$ cat src/rtl/gpr_wb_pkg.sv
`default_nettype none
// ============================================================================
// Module   : gpr_wb_pkg
// Brief    : Shared constants, types and helpers for the GPR writeback arbiter.
// Revision : 1.0 - initial release
// ============================================================================
package gpr_wb_pkg;

  localparam int REG_ADDR_W     = 5;
  localparam int XLEN_DEFAULT   = 32;
  localparam int NUM_GPRS_RV32E = 16;
  localparam int NUM_GPRS_RV32I = 32;

  typedef struct packed {
    logic [REG_ADDR_W-1:0]   addr;
    logic [XLEN_DEFAULT-1:0] data;
  } wb_req_t;

  function automatic logic is_legal_gpr(input logic [REG_ADDR_W-1:0] addr,
                                        input int unsigned num_gprs);
    return ({{(32-REG_ADDR_W){1'b0}}, addr} < num_gprs);
  endfunction

endpackage
`default_nettype wire

$ cat src/rtl/gpr_wb_arbiter_rr.sv
`default_nettype none
// ============================================================================
// Module   : gpr_rr_arbiter
// Brief    : Combinational round-robin picker: first valid at or after ptr.
// Revision : 1.0 - initial release
// ============================================================================
module gpr_rr_arbiter #(
  parameter int N     = 3,
  parameter int IDX_W = (N > 1) ? $clog2(N) : 1
) (
  input  logic [N-1:0]     valid,
  input  logic [IDX_W-1:0] ptr,
  output logic [N-1:0]     grant,
  output logic [IDX_W-1:0] grant_idx,
  output logic             grant_valid
);

  always_comb begin
    int j;
    grant       = '0;
    grant_idx   = '0;
    grant_valid = 1'b0;
    j           = 0;
    for (int i = 0; i < N; i++) begin
      j = int'(ptr) + i;
      if (j >= N) j = j - N;
      if (!grant_valid && valid[j]) begin
        grant_valid = 1'b1;
        grant[j]    = 1'b1;
        grant_idx   = IDX_W'(j);
      end
    end
  end

endmodule
`default_nettype wire

$ cat src/rtl/gpr_wb_arbiter.sv
`default_nettype none
// ============================================================================
// Module   : gpr_wb_arbiter
// Brief    : Round-robin arbiter sharing the GPR write port, registered output.
//            Optional per-requester conflict counters: GPR_WB_ARB_PERF_EN.
// Revision : 1.0 - initial release
// ============================================================================
module gpr_wb_arbiter
  import gpr_wb_pkg::*;
#(
  parameter int NUM_REQ  = 3,
  parameter int NUM_GPRS = NUM_GPRS_RV32E,
  parameter int XLEN     = XLEN_DEFAULT
) (
  input  logic                          clk,
  input  logic                          resetn,
  input  logic [NUM_REQ-1:0]            req_valid,
  output logic [NUM_REQ-1:0]            req_ready,
  input  logic [NUM_REQ*REG_ADDR_W-1:0] req_addr,
  input  logic [NUM_REQ*XLEN-1:0]       req_data,
  input  logic                          rf_stall,
  output logic                          rf_wr_en,
  output logic [REG_ADDR_W-1:0]         rf_wr_addr,
  output logic [XLEN-1:0]               rf_wr_data,
  output logic [$clog2(NUM_REQ)-1:0]    grant_id,
  output logic                          illegal_wr
`ifdef GPR_WB_ARB_PERF_EN
  ,
  output logic [NUM_REQ*32-1:0]         conflict_cnt
`endif
);

  localparam int IDX_W = $clog2(NUM_REQ);

  logic [IDX_W-1:0]      r_ptr;
  logic [NUM_REQ-1:0]    w_cand;
  logic [NUM_REQ-1:0]    w_grant;
  logic [IDX_W-1:0]      w_grant_idx;
  logic                  w_hs;
  logic [REG_ADDR_W-1:0] w_sel_addr;
  logic [XLEN-1:0]       w_sel_data;
  logic                  w_legal;
  logic                  w_commit;

  // Stall removes every candidate, so it blocks grants and freezes ptr together.
  assign w_cand = rf_stall ? '0 : req_valid;

  gpr_rr_arbiter #(
    .N     (NUM_REQ),
    .IDX_W (IDX_W)
  ) u_rr (
    .valid       (w_cand),
    .ptr         (r_ptr),
    .grant       (w_grant),
    .grant_idx   (w_grant_idx),
    .grant_valid (w_hs)
  );

  assign req_ready  = resetn ? w_grant : '0;
  assign w_sel_addr = req_addr[int'(w_grant_idx)*REG_ADDR_W +: REG_ADDR_W];
  assign w_sel_data = req_data[int'(w_grant_idx)*XLEN +: XLEN];
  assign w_legal    = is_legal_gpr(w_sel_addr, NUM_GPRS);
  assign w_commit   = w_legal && (w_sel_addr != '0);

  always_ff @(posedge clk or negedge resetn) begin
    if (!resetn) begin
      r_ptr      <= '0;
      rf_wr_en   <= 1'b0;
      rf_wr_addr <= '0;
      rf_wr_data <= '0;
      grant_id   <= '0;
      illegal_wr <= 1'b0;
    end else if (w_hs) begin
      r_ptr    <= (w_grant_idx == IDX_W'(NUM_REQ-1)) ? '0 : w_grant_idx + 1'b1;
      grant_id <= w_grant_idx;
      rf_wr_en <= w_commit;
      // Dropped writes leave addr/data untouched so the bus holds its last beat.
      if (w_commit) begin
        rf_wr_addr <= w_sel_addr;
        rf_wr_data <= w_sel_data;
      end
      if (!w_legal) illegal_wr <= 1'b1;
    end else begin
      rf_wr_en <= 1'b0;
    end
  end

`ifdef GPR_WB_ARB_PERF_EN
  for (genvar gi = 0; gi < NUM_REQ; gi++) begin : g_perf
    logic [31:0] r_cnt;
    always_ff @(posedge clk or negedge resetn) begin
      if (!resetn) begin
        r_cnt <= '0;
      end else if (req_valid[gi] && !req_ready[gi] && !rf_stall && (r_cnt != '1)) begin
        r_cnt <= r_cnt + 32'd1;
      end
    end
    assign conflict_cnt[gi*32 +: 32] = r_cnt;
  end
`endif

endmodule
`default_nettype wire

$ cat config.mk
export PLATFORM = ihp-sg13g2
export DESIGN_NAME = gpr_wb_arbiter
export DESIGN_NICKNAME = d
export VERILOG_FILES = /design/src/rtl/gpr_wb_pkg.sv /design/src/rtl/gpr_wb_arbiter_rr.sv /design/src/rtl/gpr_wb_arbiter.sv
export SDC_FILE = /design/constraint.sdc
export NUM_CORES = 1
export LEC_CHECK = 0
export BUFFER_PORTS_ARGS = -buffer_cell sg13g2_buf_2
export CAP_MARGIN = 25
export CORE_ASPECT_RATIO = 1.5
export CORE_MARGIN = 17
export CORE_UTILIZATION = 25
export CTS_BUF_LIST = sg13g2_buf_2 sg13g2_buf_4 sg13g2_buf_8
export DETAILED_ROUTE_END_ITERATION = 6
export PLACE_DENSITY_LB_ADDON = 0.1
export SLEW_MARGIN = 40
export SYNTH_ARGS = -nofsm -noshare
export SYNTH_HDL_FRONTEND = slang
export SYNTH_SLANG_ARGS = --single-unit
$ cat constraint.sdc
create_clock -name clk -period 1.6 [get_ports clk]
set_input_delay 0.16 -clock clk [delete_from_list [all_inputs] [get_ports clk]]
set_output_delay 0.16 -clock clk [all_outputs]
set_load 0.005 [all_outputs]
==> results of run 1 <==
-- area by class of cell --
class / instances / area, sq um / share of cell area
inverters: 42 / 228.6 / 0.03492
flip-flops and latches: 42 / 2058 / 0.3143
multi-input cells: 192 / 2154 / 0.3290
clock buffers: 9 / 212.3 / 0.03243
repair buffers: 200 / 1862 / 0.2844
clock inverters: 6 / 32.66 / 0.004989
-- layer usage --
layer / GRT usage / wire length (microns)
Metal5: 0 / 0
Metal4: 0 / 223
Metal3: 0.09280 / 5507
Metal2: 0.1676 / 7879
-- worst reg2reg max path: stages (launching register included) --
cell and delay, ns:
dfrbpq_1 0.20, a21o_1 0.14, a221oi_1 0.17, buf_2 0.15, nor2b_2 0.12, a221oi_1 0.06, a21oi_2 0.14, buf_8 0.11
buf_4 0.11, mux2_1 0.16
-- sequential cells by signal (all words and copies together) (netlist names) --
name / cells
grant_id: 2
illegal_wr: 1
r_ptr: 1
rf_wr_addr: 5
rf_wr_data: 32
rf_wr_en: 1
-- worst max-delay path by stage --
stage / from / to / slack, ns / cells past startpoint
after floorplan: grant_id[0]$_DFFE_PN0P_ / rf_wr_data[1]$_DFFE_PN0P_ / 0.11 / 10
after global placement: req_valid[0] / rf_wr_data[24]$_DFFE_PN0P_ / 0.06 / 10
after detailed placement: req_valid[0] / rf_wr_data[24]$_DFFE_PN0P_ / -0.0007 / 10
after CTS: grant_id[0]$_DFFE_PN0P_ / rf_wr_data[19]$_DFFE_PN0P_ / 0.03 / 10
after global routing: grant_id[0]$_DFFE_PN0P_ / rf_wr_data[19]$_DFFE_PN0P_ / 0.004 / 9
final: grant_id[0]$_DFFE_PN0P_ / rf_wr_data[13]$_DFFE_PN0P_ / 0.13 / 9
-- cells by family after synthesis --
family                 Yosys count
DFF                             42
buffers and inverters           60
AOI/OAI and AO/OA               92
muxes                           35
and+or+nand+nor                 65
-- cells in the final DEF, fill, tap and decap left out, types with 3 or more instances in the layout --
| cell | count |
|---|---|
| a221oi_1 | 10 |
| buf_8 | 13 |
| buf_4 | 4 |
| nand2_1 | 3 |
| nand2b_1 | 37 |
| a21oi_1 | 37 |
| buf_2 | 174 |
| or3_1 | 3 |
| a21o_1 | 5 |
| o21ai_1 | 39 |
| and2_1 | 5 |
| nor2b_1 | 3 |
| nor2_1 | 4 |
| inv_1 | 48 |
| dfrbpq_1 | 42 |
| mux2_1 | 35 |
| buf_1 | 18 |
-- power groups by stage --
stage	Clock (mW)	Sequential (mW)	Combinational [mW]
final	0.722	2.03	0.968
after global routing	0.789	2.07	1.07
after CTS	0.757	2.04	0.981
after detailed placement	0	2.05	0.981
after global placement	0	2.05	0.977
after floorplan	0	2.04	0.438
-- through the flow --
| stage | total power, mW | setup WS (ns) |
|---|---|---|
| floorplan | 2.475 | 0.1144 |
| global placement | 3.031 | 0.05844 |
| detailed placement | 3.031 | -0.0006738 |
| CTS | 3.781 | 0.03042 |
| global route | 3.924 | 0.003502 |
| finish | 3.722 | 0.1262 |
-- timing repair --
| action | 4_1_cts | 5_1_grt |
|---|---|---|
| setup buffers | 0 | 3 |
| setup endpoints to repair | 0 | 32 |
| resized for setup | 0 | 10 |
==> summary.txt, run 1 <==
Outcome
  – Status: complete, no violations

Pwr
  – Pwr dens: 568.6 mW/mm^2
  – Net Sw Power: 0.8004 mW
  – Clock network power share: 0.194
  – Peak supply drop: 3.187 mV
  – Comb pwr share: 0.260
  – Switching share of power: 0.2150
  – Power Internal: 2.921 mW
  – Leak: 754.1 nW
  – Flop pwr share: 0.546

Synthesis
  – Synth cell count leaders: dfrbpq_1 (42), inv_1 (42), o21ai_1 (39)
  – Multiplexer share of the synthesized area: 0.1362
  – Count of cell types in the netlist: 25
  – Area contributors post-synth: dfrbpq_1 (44%), mux2_1 (14%), o21ai_1 (7.6%), a21oi_1 (7.2%), nand2b_1 (7.2%)
  – Avg Synthesized Cell Area: 15.85 sq um
  – Simple-gate share of the synthesized area: 0.1285
  – Largest family of logic cells by synthesized area: compound AO/OA/AOI/OAI gates
  – Net count after synthesis: 411
  – Top FF cell, synth: dfrbpq_1
  – Post-synth top area share: 0.4414
  – Cell accounting for the most synthesized area: dfrbpq_1
  – Mapped Cells: 294
  – Xor-xnor portion of the synthesized cell area: 0
  – Cell Area, Synth: 0.004661 sq mm
  – Syn. warnings: 1
  – Synth Register Bits: 42
  – Compound-gate portion of the synthesized area: 0.1958
  – Sequential share of the synthesized area: 0.4414

Final layout
  – Layout cell share with drive strength beyond 1: 0.3971
  – Util after Layout: 0.3632
  – Fill count: 1200
  – Diode count: 0
  – Final net count: 604
  – Final std cells w/o fill: 491
  – Synthesis-to-layout area growth: 40.44%
  – Final Instance Area: 0.006546 sq mm

Worst setup path
  – R2r worst-path depth: 9
  – Most common cell on crit path: a221oi_1
  – Crit path kind: reg -> reg
  – R2r startpoint: grant_id[0]$_DFFE_PN0P_
  – Crit start category: register
  – Register-to-register setup slack: 0.13 ns
  – CP peak stage delay: 0.20 ns
  – CP Data Arrival Time: 1.53 ns
  – Worst Setup End Kind: register
  – Worst-path maximum fanout: 6
  – Cells along the critical path: a21o_1 > a221oi_1 > buf_2 > nor2b_2 > a221oi_1 > a21oi_2 > buf_8 > buf_4 > mux2_1
  – Crit-path leading delay family: compound AO/OA/AOI/OAI gates
  – Worst Path Buf+Inv: 3
  – Critical path's slowest cell: dfrbpq_1
  – Worst Path Required: 1.66 ns
  – Reg-to-reg endpoint: rf_wr_data[13]$_DFFE_PN0P_

Clocking
  – Clock Sink Count: 42
  – Clk pin slew, worst setup/hold paths: 0.03 ns
  – H-tree depth: 3
  – Clk buf depth: 2
  – Clk Latency, worst-skew pair: 0.17 ns
  – CTS Hold Bufs: 0
  – Root buf cell: buf_8
  – CTS Buf Count: 9
  – CTS tree: built

Route
  – DR vias: 2526
  – Drc violations: 0
  – Iter 0 DRT Violations: 167
  – Router iterations before antenna repair: 4
  – Post-DRT Antenna Nets: 0
  – Final WL: 13610 microns
  – WL per Instance: 27.72 microns
  – Vias per cell: 5.145

Placed design
  – Placed insts: 473
  – Area post-placement: 0.006242 sq mm
  – # port buffers: 160
  – GP Congestion: 0.5600
  – DP HPWL: 11480 microns

STA
  – Final setup TNS: 0 ns
  – Tcrit/Tclk final: 0.9211
  – Pins over their fanout limit: 0
  – Max-slew violation total from the final report: 0
  – Fin. Hold Viols: 0
  – Crit path time final: 1.474 ns
  – Fin Hold WS: 0.2282 ns
  – Maximum clock rate: 0.6785 GHz
  – Setup-failing EPs final: 0
  – Clk_skew: 0.002586 ns
  – Worst-Margin Slew: 0.2164 ns
  – RSZ-0062 raised after global routing: no
  – Relative slew slack: 0.9137

Die
  – Die height: 201.2 microns
  – Initial core utilization: 0.2586
  – Io pins: 161
  – # Taps: 0
  – # rows: 43
  – Die ar.: 0.02928 sq mm
  – Core area: 0.01802 sq mm
  – Width of the die: 145.5 microns

Run
  – Max-cap viol count: 0

Global route
  – Antenna violations before repair: 0
  – Largest net degree at the start of global routing: 9
  – Vias in the first global route: 2742
  – GRT Util Overall: 0.06253
  – Grt total ovfl: 0
  – Global-route wire length before repair: 19760 microns

Min path
  – Hold/Removal Path Class: in -> async
Power figures use the tool's default switching activity.
==> run 2: changes to the inputs <==
- CTS_BUF_LIST: sg13g2_buf_2 sg13g2_buf_4 sg13g2_buf_8 -> sg13g2_buf_16
==> run 2 against run 1 <==
- combinational power about the same
- clock skew down 0.0012 ns
- global-route usage hardly changed
- hold slack improved by 0.015 ns
- clock power rose by 65%
- register-to-register slack about the same
- cell count unchanged
- maximum frequency decreased by 0.68%
- sequential share of layout area decreased by 0.92 points
- critical path type unchanged
==> summary.txt, run 2 (synthesis gave the netlist of run 1 again) <==
Global route
  – Antenna violations before repair: 0
  – GRT Util Overall: 0.06260
  – Grt total ovfl: 0
  – Largest net degree at the start of global routing: 9
  – Vias in the first global route: 2748
  – Global-route wire length before repair: 19800 microns

Final layout
  – Most flops, register: rf_wr_data
  – Final net count: 604
  – Max reg flops: 32
  – Diode count: 0
  – Most common cell after layout, fill and taps aside: buf_2
  – Layout cell share with drive strength beyond 1: 0.3992
  – Synthesis-to-layout area growth: 44.69%
  – Reg area: 0.002058 sq mm
  – Commonest cells after routing, fill and taps aside: buf_2 (175), inv_1 (48), dfrbpq_1 (42), o21ai_1 (39)
  – Fill count: 1183
  – Biggest regs: rf_wr_data (32), rf_wr_addr (5), grant_id (2)
  – Multi-input logic area: 0.002154 sq mm

STA
  – Tcrit/Tclk final: 0.9274
  – Final setup TNS: 0 ns
  – Setup-failing EPs final: 0
  – Worst-Margin Slew: 0.2110 ns
  – Relative slew slack: 0.9159
  – Worst setup margin: 0.1162 ns
  – Crit path time final: 1.484 ns
  – Fin. Hold Viols: 0
  – Clk_skew: 0.001413 ns
  – Max-slew violation total from the final report: 0
  – Maximum clock rate: 0.6739 GHz
  – Pins over their fanout limit: 0

Worst setup path
  – Worst Setup End Kind: register
  – Worst-path maximum fanout: 6
  – Crit start category: register
  – Crit path kind: reg -> reg
  – Cells along the critical path: a21o_1 > a221oi_1 > buf_2 > nor2b_2 > a221oi_1 > a21oi_2 > buf_8 > buf_4 > mux2_1
  – Worst Path Required: 1.64 ns
  – CP peak stage delay: 0.20 ns
  – Most common cell on crit path: a221oi_1
  – CP Data Arrival Time: 1.52 ns
  – Critical path's slowest cell: dfrbpq_1

Die
  – Width of the die: 145.5 microns
  – Core area: 0.01802 sq mm
  – Die height: 201.2 microns
  – Io pins: 161
  – # rows: 43
  – Initial core utilization: 0.2586
  – Die ar.: 0.02928 sq mm
  – # Taps: 0

Clocking
  – Clk buf depth: 2
  – CTS Buf Count: 9
  – Root buf cell: buf_16
  – H-tree depth: 3
  – Clk pin slew, worst setup/hold paths: 0.02 ns
  – CTS tree: built
  – Clock Sink Count: 42
  – Clk Latency, worst-skew pair: 0.16 ns
  – CTS Hold Bufs: 0

Pwr
  – Peak supply drop: 3.188 mV
  – Pwr dens: 621.7 mW/mm^2
  – Comb pwr share: 0.231
  – Power Internal: 3.327 mW
  – Total Power: 4.193 mW
  – Leak: 748.2 nW
  – Clock network power share: 0.283
  – Net Sw Power: 0.8654 mW
  – Switching share of power: 0.2064
  – Flop pwr share: 0.486

Route
  – Routed wl Metal4: 268 microns
  – WL per Instance: 27.84 microns
  – Drc violations: 0
  – Iter 0 DRT Violations: 166
  – Final WL: 13670 microns
  – Vias per cell: 5.181
  – Metal3 WL: 5542 microns
  – Router iterations before antenna repair: 4
  – DRT Metal2 WL: 7859 microns
  – DR vias: 2544
  – Post-DRT Antenna Nets: 0

Placed design
  – # port buffers: 160
  – DP HPWL: 11480 microns
  – Placement Setup Slack: -0.0006738 ns
  – GP Congestion: 0.5600

Run
  – Max-cap viol count: 0

Outcome
  – Status: complete, no violations

Min path
  – Hold/Removal Path Class: in -> async
## run 2: final cells by class
class                           count  area share
Clock buffer                        9     0.06053
Clock inverter                      6    0.004843
Sequential cell                    42      0.3051
Timing Repair Buffer              200      0.2763
Multi-Input combinational cell    192      0.3193
Inverter                           42     0.03390
## run 2: critical path, delay by kind of cell (launching register included)
family / cells / cell delay (ns)
AND/OR/NAND/NOR: 1 / 0.12
buffers and inverters: 3 / 0.37
AO/OA/AOI/OAI: 4 / 0.51
multiplexers: 1 / 0.16
flip-flops: 1 / 0.20
## run 2: power by group through the flow
stage | Clock [mW] | Combinational, mW | Sequential, mW
floorplan | 0 | 0.438 | 2.04
global placement | 0 | 0.977 | 2.05
detailed placement | 0 | 0.981 | 2.05
CTS | 1.22 | 0.982 | 2.05
global route | 1.25 | 1.07 | 2.07
finish | 1.19 | 0.969 | 2.04
## run 2: timing repair
item / 4_1_cts / 5_1_grt
endpoints found under the hold margin: 0 / 0
resized for setup: 0 / 11
setup buffers: 0 / 3
endpoints found under the setup margin: 0 / 32
## run 2: metal layers
metal / vias to the layer above / global-route usage / part of all wire
Metal4: 0 / 0 / 0.020
Metal1: 1417 / - / -
Metal3: 53 / 0.09316 / 0.41
Metal5: - / 0 / 0
Metal2: 1074 / 0.1674 / 0.57
## run 2: through the flow
step	hold slack [ns]	cell area (sq um)	std cells	utilization
after global routing	0.2397	6744	491	0.3742
after global placement	0.2668	6242	473	0.3463
after CTS	0.2375	6682	488	0.3708
final	0.2427	6744	491	0.3742
after detailed placement	0.2665	6242	473	0.3463
after floorplan	0.2570	4661	294	-
## run 2: final timing paths
path	startpoint	endpoint	slack, ns	depth (start not counted)
hold / removal	resetn	rf_wr_addr[4]$_DFFE_PN0P_	0.24	1
hold reg to reg	rf_wr_addr[4]$_DFFE_PN0P_	rf_wr_addr[4]$_DFFE_PN0P_	0.27	1
min in group clk	req_valid[2]	r_ptr[0]$_DFFE_PN0P_	0.27	3
setup reg to reg	grant_id[0]$_DFFE_PN0P_	rf_wr_data[19]$_DFFE_PN0P_	0.12	9
setup / recovery	grant_id[0]$_DFFE_PN0P_	rf_wr_data[19]$_DFFE_PN0P_	0.12	9
max in group asynchronous	resetn	rf_wr_data[12]$_DFFE_PN0P_	0.86	4
==> run 3: changes to the inputs <==
- clock period: 1.6 -> 1.5 ns (I/O delays scaled with it)
==> run 3 against run 2 <==
- wire length rose by 1.6%
- hold slack better by 0.012 ns
- clock power up 7%
- first-iteration DRC count down 57%
- highest routed layer unchanged
- via count rose by 1.8%
- count of clock-buffer cells in the layout unchanged
- worst setup slack worse by 0.043 ns
- cell count increased by 3.9%
==> summary.txt, run 3 (synthesis gave the netlist of run 1 again) <==
Pwr
  – Peak supply drop: 7.645 mV
  – Power Internal: 3.603 mW
  – Switching share of power: 0.2080
  – Flop pwr share: 0.476
  – Clock network power share: 0.279
  – Total Power: 4.551 mW
  – Leak: 730.2 nW
  – Comb pwr share: 0.244
  – Pwr dens: 648.4 mW/mm^2
  – Net Sw Power: 0.9465 mW

Worst setup path
  – R2r startpoint: grant_id[0]$_DFFE_PN0P_
  – R2r worst-path depth: 9
  – Critical path's slowest cell: dfrbpq_2
  – Worst Path Required: 1.54 ns
  – CP Data Arrival Time: 1.47 ns
  – Reg-to-reg endpoint: rf_wr_data[15]$_DFFE_PN0P_
  – Cells along the critical path: a21o_1 > a221oi_1 > buf_2 > a221oi_1 > buf_4 > buf_4 > buf_2 > a21oi_1 > mux2_1
  – Worst-path maximum fanout: 8
  – Register-to-register setup slack: 0.07 ns
  – CP peak stage delay: 0.20 ns
  – Crit start category: register
  – Worst Setup End Kind: register
  – Crit path kind: reg -> reg

Final layout
  – Most common cell after layout, fill and taps aside: buf_2
  – Util after Layout: 0.3894
  – Final Instance Area: 0.007018 sq mm
  – Diode count: 0
  – Final net count: 623
  – Biggest regs: rf_wr_data (32), rf_wr_addr (5), grant_id (2)
  – Max reg flops: 32
  – Most flops, register: rf_wr_data
  – Layout cell share with drive strength beyond 1: 0.3882
  – Final std cells w/o fill: 510
  – Commonest cells after routing, fill and taps aside: buf_2 (172), inv_1 (48), dfrbpq_1 (41), o21ai_1 (39)
  – Synthesis-to-layout area growth: 50.56%

Clocking
  – Clk Latency, worst-skew pair: 0.16 ns
  – Clk pin slew, worst setup/hold paths: 0.02 ns
  – Root buf cell: buf_16
  – H-tree depth: 3
  – Clock Sink Count: 42
  – CTS Buf Count: 9
  – Clk buf depth: 2
  – CTS tree: built

STA
  – Final setup TNS: 0 ns
  – Setup-failing EPs final: 0
  – Tcrit/Tclk final: 0.9510
  – Crit path time final: 1.427 ns
  – Fin. Hold Viols: 0
  – Worst-Margin Slew: 0.2275 ns
  – Pins over their fanout limit: 0
  – Clk_skew: 0.002082 ns
  – Max-slew violation total from the final report: 0
  – RSZ-0062 raised after global routing: yes
  – Maximum clock rate: 0.7010 GHz
  – Relative slew slack: 0.9093
  – Worst setup margin: 0.07348 ns
  – Fin Hold WS: 0.2549 ns

Global route
  – Grt total ovfl: 0
  – Global-route wire length before repair: 20060 microns
  – Vias in the first global route: 2768
  – Antenna violations before repair: 0
  – GRT Util Overall: 0.06367
  – Largest net degree at the start of global routing: 9

Placed design
  – Placed insts: 482
  – Placement Setup Slack: -0.03868 ns
  – # port buffers: 160
  – Area post-placement: 0.006379 sq mm
  – GP Congestion: 0.5548
  – DP HPWL: 11600 microns

Route
  – Vias per cell: 5.080
  – Routed wl Metal4: 153 microns
  – Drc violations: 0
  – Metal3 WL: 5399 microns
  – Top routing layer used: Metal4
  – Post-DRT Antenna Nets: 0
  – Final WL: 13890 microns
  – Iter 0 DRT Violations: 71
  – DRT Metal2 WL: 8337 microns
  – Router iterations before antenna repair: 4
  – WL per Instance: 27.24 microns
  – DR vias: 2591

Die
  – # rows: 43
  – Die height: 201.2 microns
  – Die ar.: 0.02928 sq mm
  – Io pins: 161
  – Core area: 0.01802 sq mm
  – # Taps: 0
  – Width of the die: 145.5 microns
  – Initial core utilization: 0.2586

Outcome
  – Status: complete, no violations

Run
  – Max-cap viol count: 0

Min path
  – Hold/Removal Path Class: in -> async
## run 3: changes by cell type in the layout (fill, tap and decap cells not counted)
cell      delta
dfrbpq_1     -1
nor2b_2      +1
dfrbpq_2     +1
buf_4        -1
buf_2        -3
buf_8        +2
buf_1       +18
nor2b_1      -1
nand2_1      +1
buf_16       +3
nand2_2      -1
## run 3: worst max-delay path by stage
| stage | slack, ns | to | start | cells past startpoint |
|---|---|---|---|---|
| finish | 0.07 | rf_wr_data[15]$_DFFE_PN0P_ | grant_id[0]$_DFFE_PN0P_ | 9 |
| global route | -0.03 | rf_wr_data[16]$_DFFE_PN0P_ | grant_id[0]$_DFFE_PN0P_ | 9 |
| floorplan | 0.01 | rf_wr_data[1]$_DFFE_PN0P_ | grant_id[0]$_DFFE_PN0P_ | 10 |
| CTS | 0.002 | rf_wr_data[15]$_DFFE_PN0P_ | grant_id[0]$_DFFE_PN0P_ | 9 |
| detailed placement | -0.04 | rf_wr_data[15]$_DFFE_PN0P_ | grant_id[0]$_DFFE_PN0P_ | 8 |
| global placement | -0.02 | rf_wr_data[15]$_DFFE_PN0P_ | req_valid[2] | 9 |
## run 3: final cells by class
| class | instances | area [sq um] |
|---|---|---|
| Inverter | 42 | 228.6 |
| Multi-Input combinational cell | 192 | 2154 |
| Clock buffer | 9 | 408.2 |
| Fill cell | 1194 | 11000 |
| Sequential cell | 42 | 2059 |
| Timing Repair Buffer | 219 | 2136 |
| Clock inverter | 6 | 32.66 |
## run 3: repair_timing
item,CTS,global route
hold buffers,0,0
gates resized for setup,1,11
endpoints found under the setup margin,22,30
pin swaps,1,4
setup buffers,2,11
endpoints found under the hold margin,0,0
## run 3: power by group through the flow
stage               sequential [mW]  combinational [mW]  clock (mW)
finish                         2.17                1.11        1.27
global route                   2.20                1.22        1.35
CTS                            2.18                1.09        1.30
detailed placement             2.18                1.09           0
global placement               2.19                1.08           0
floorplan                      2.17               0.468           0
## run 3: per-layer routing
layer / up-vias / GRT usage
Metal1: 1456 / -
Metal2: 1114 / 0.1773
Metal3: 21 / 0.08959
Metal5: - / 0
Metal4: 0 / 0
## run 3: worst max-delay path: cells and delay by family, from the launching register on
| kind | cells | cell delay, ns |
|---|---|---|
| mux | 1 | 0.13 |
| buf+inv | 4 | 0.53 |
| flops | 1 | 0.20 |
| compound gates | 4 | 0.43 |
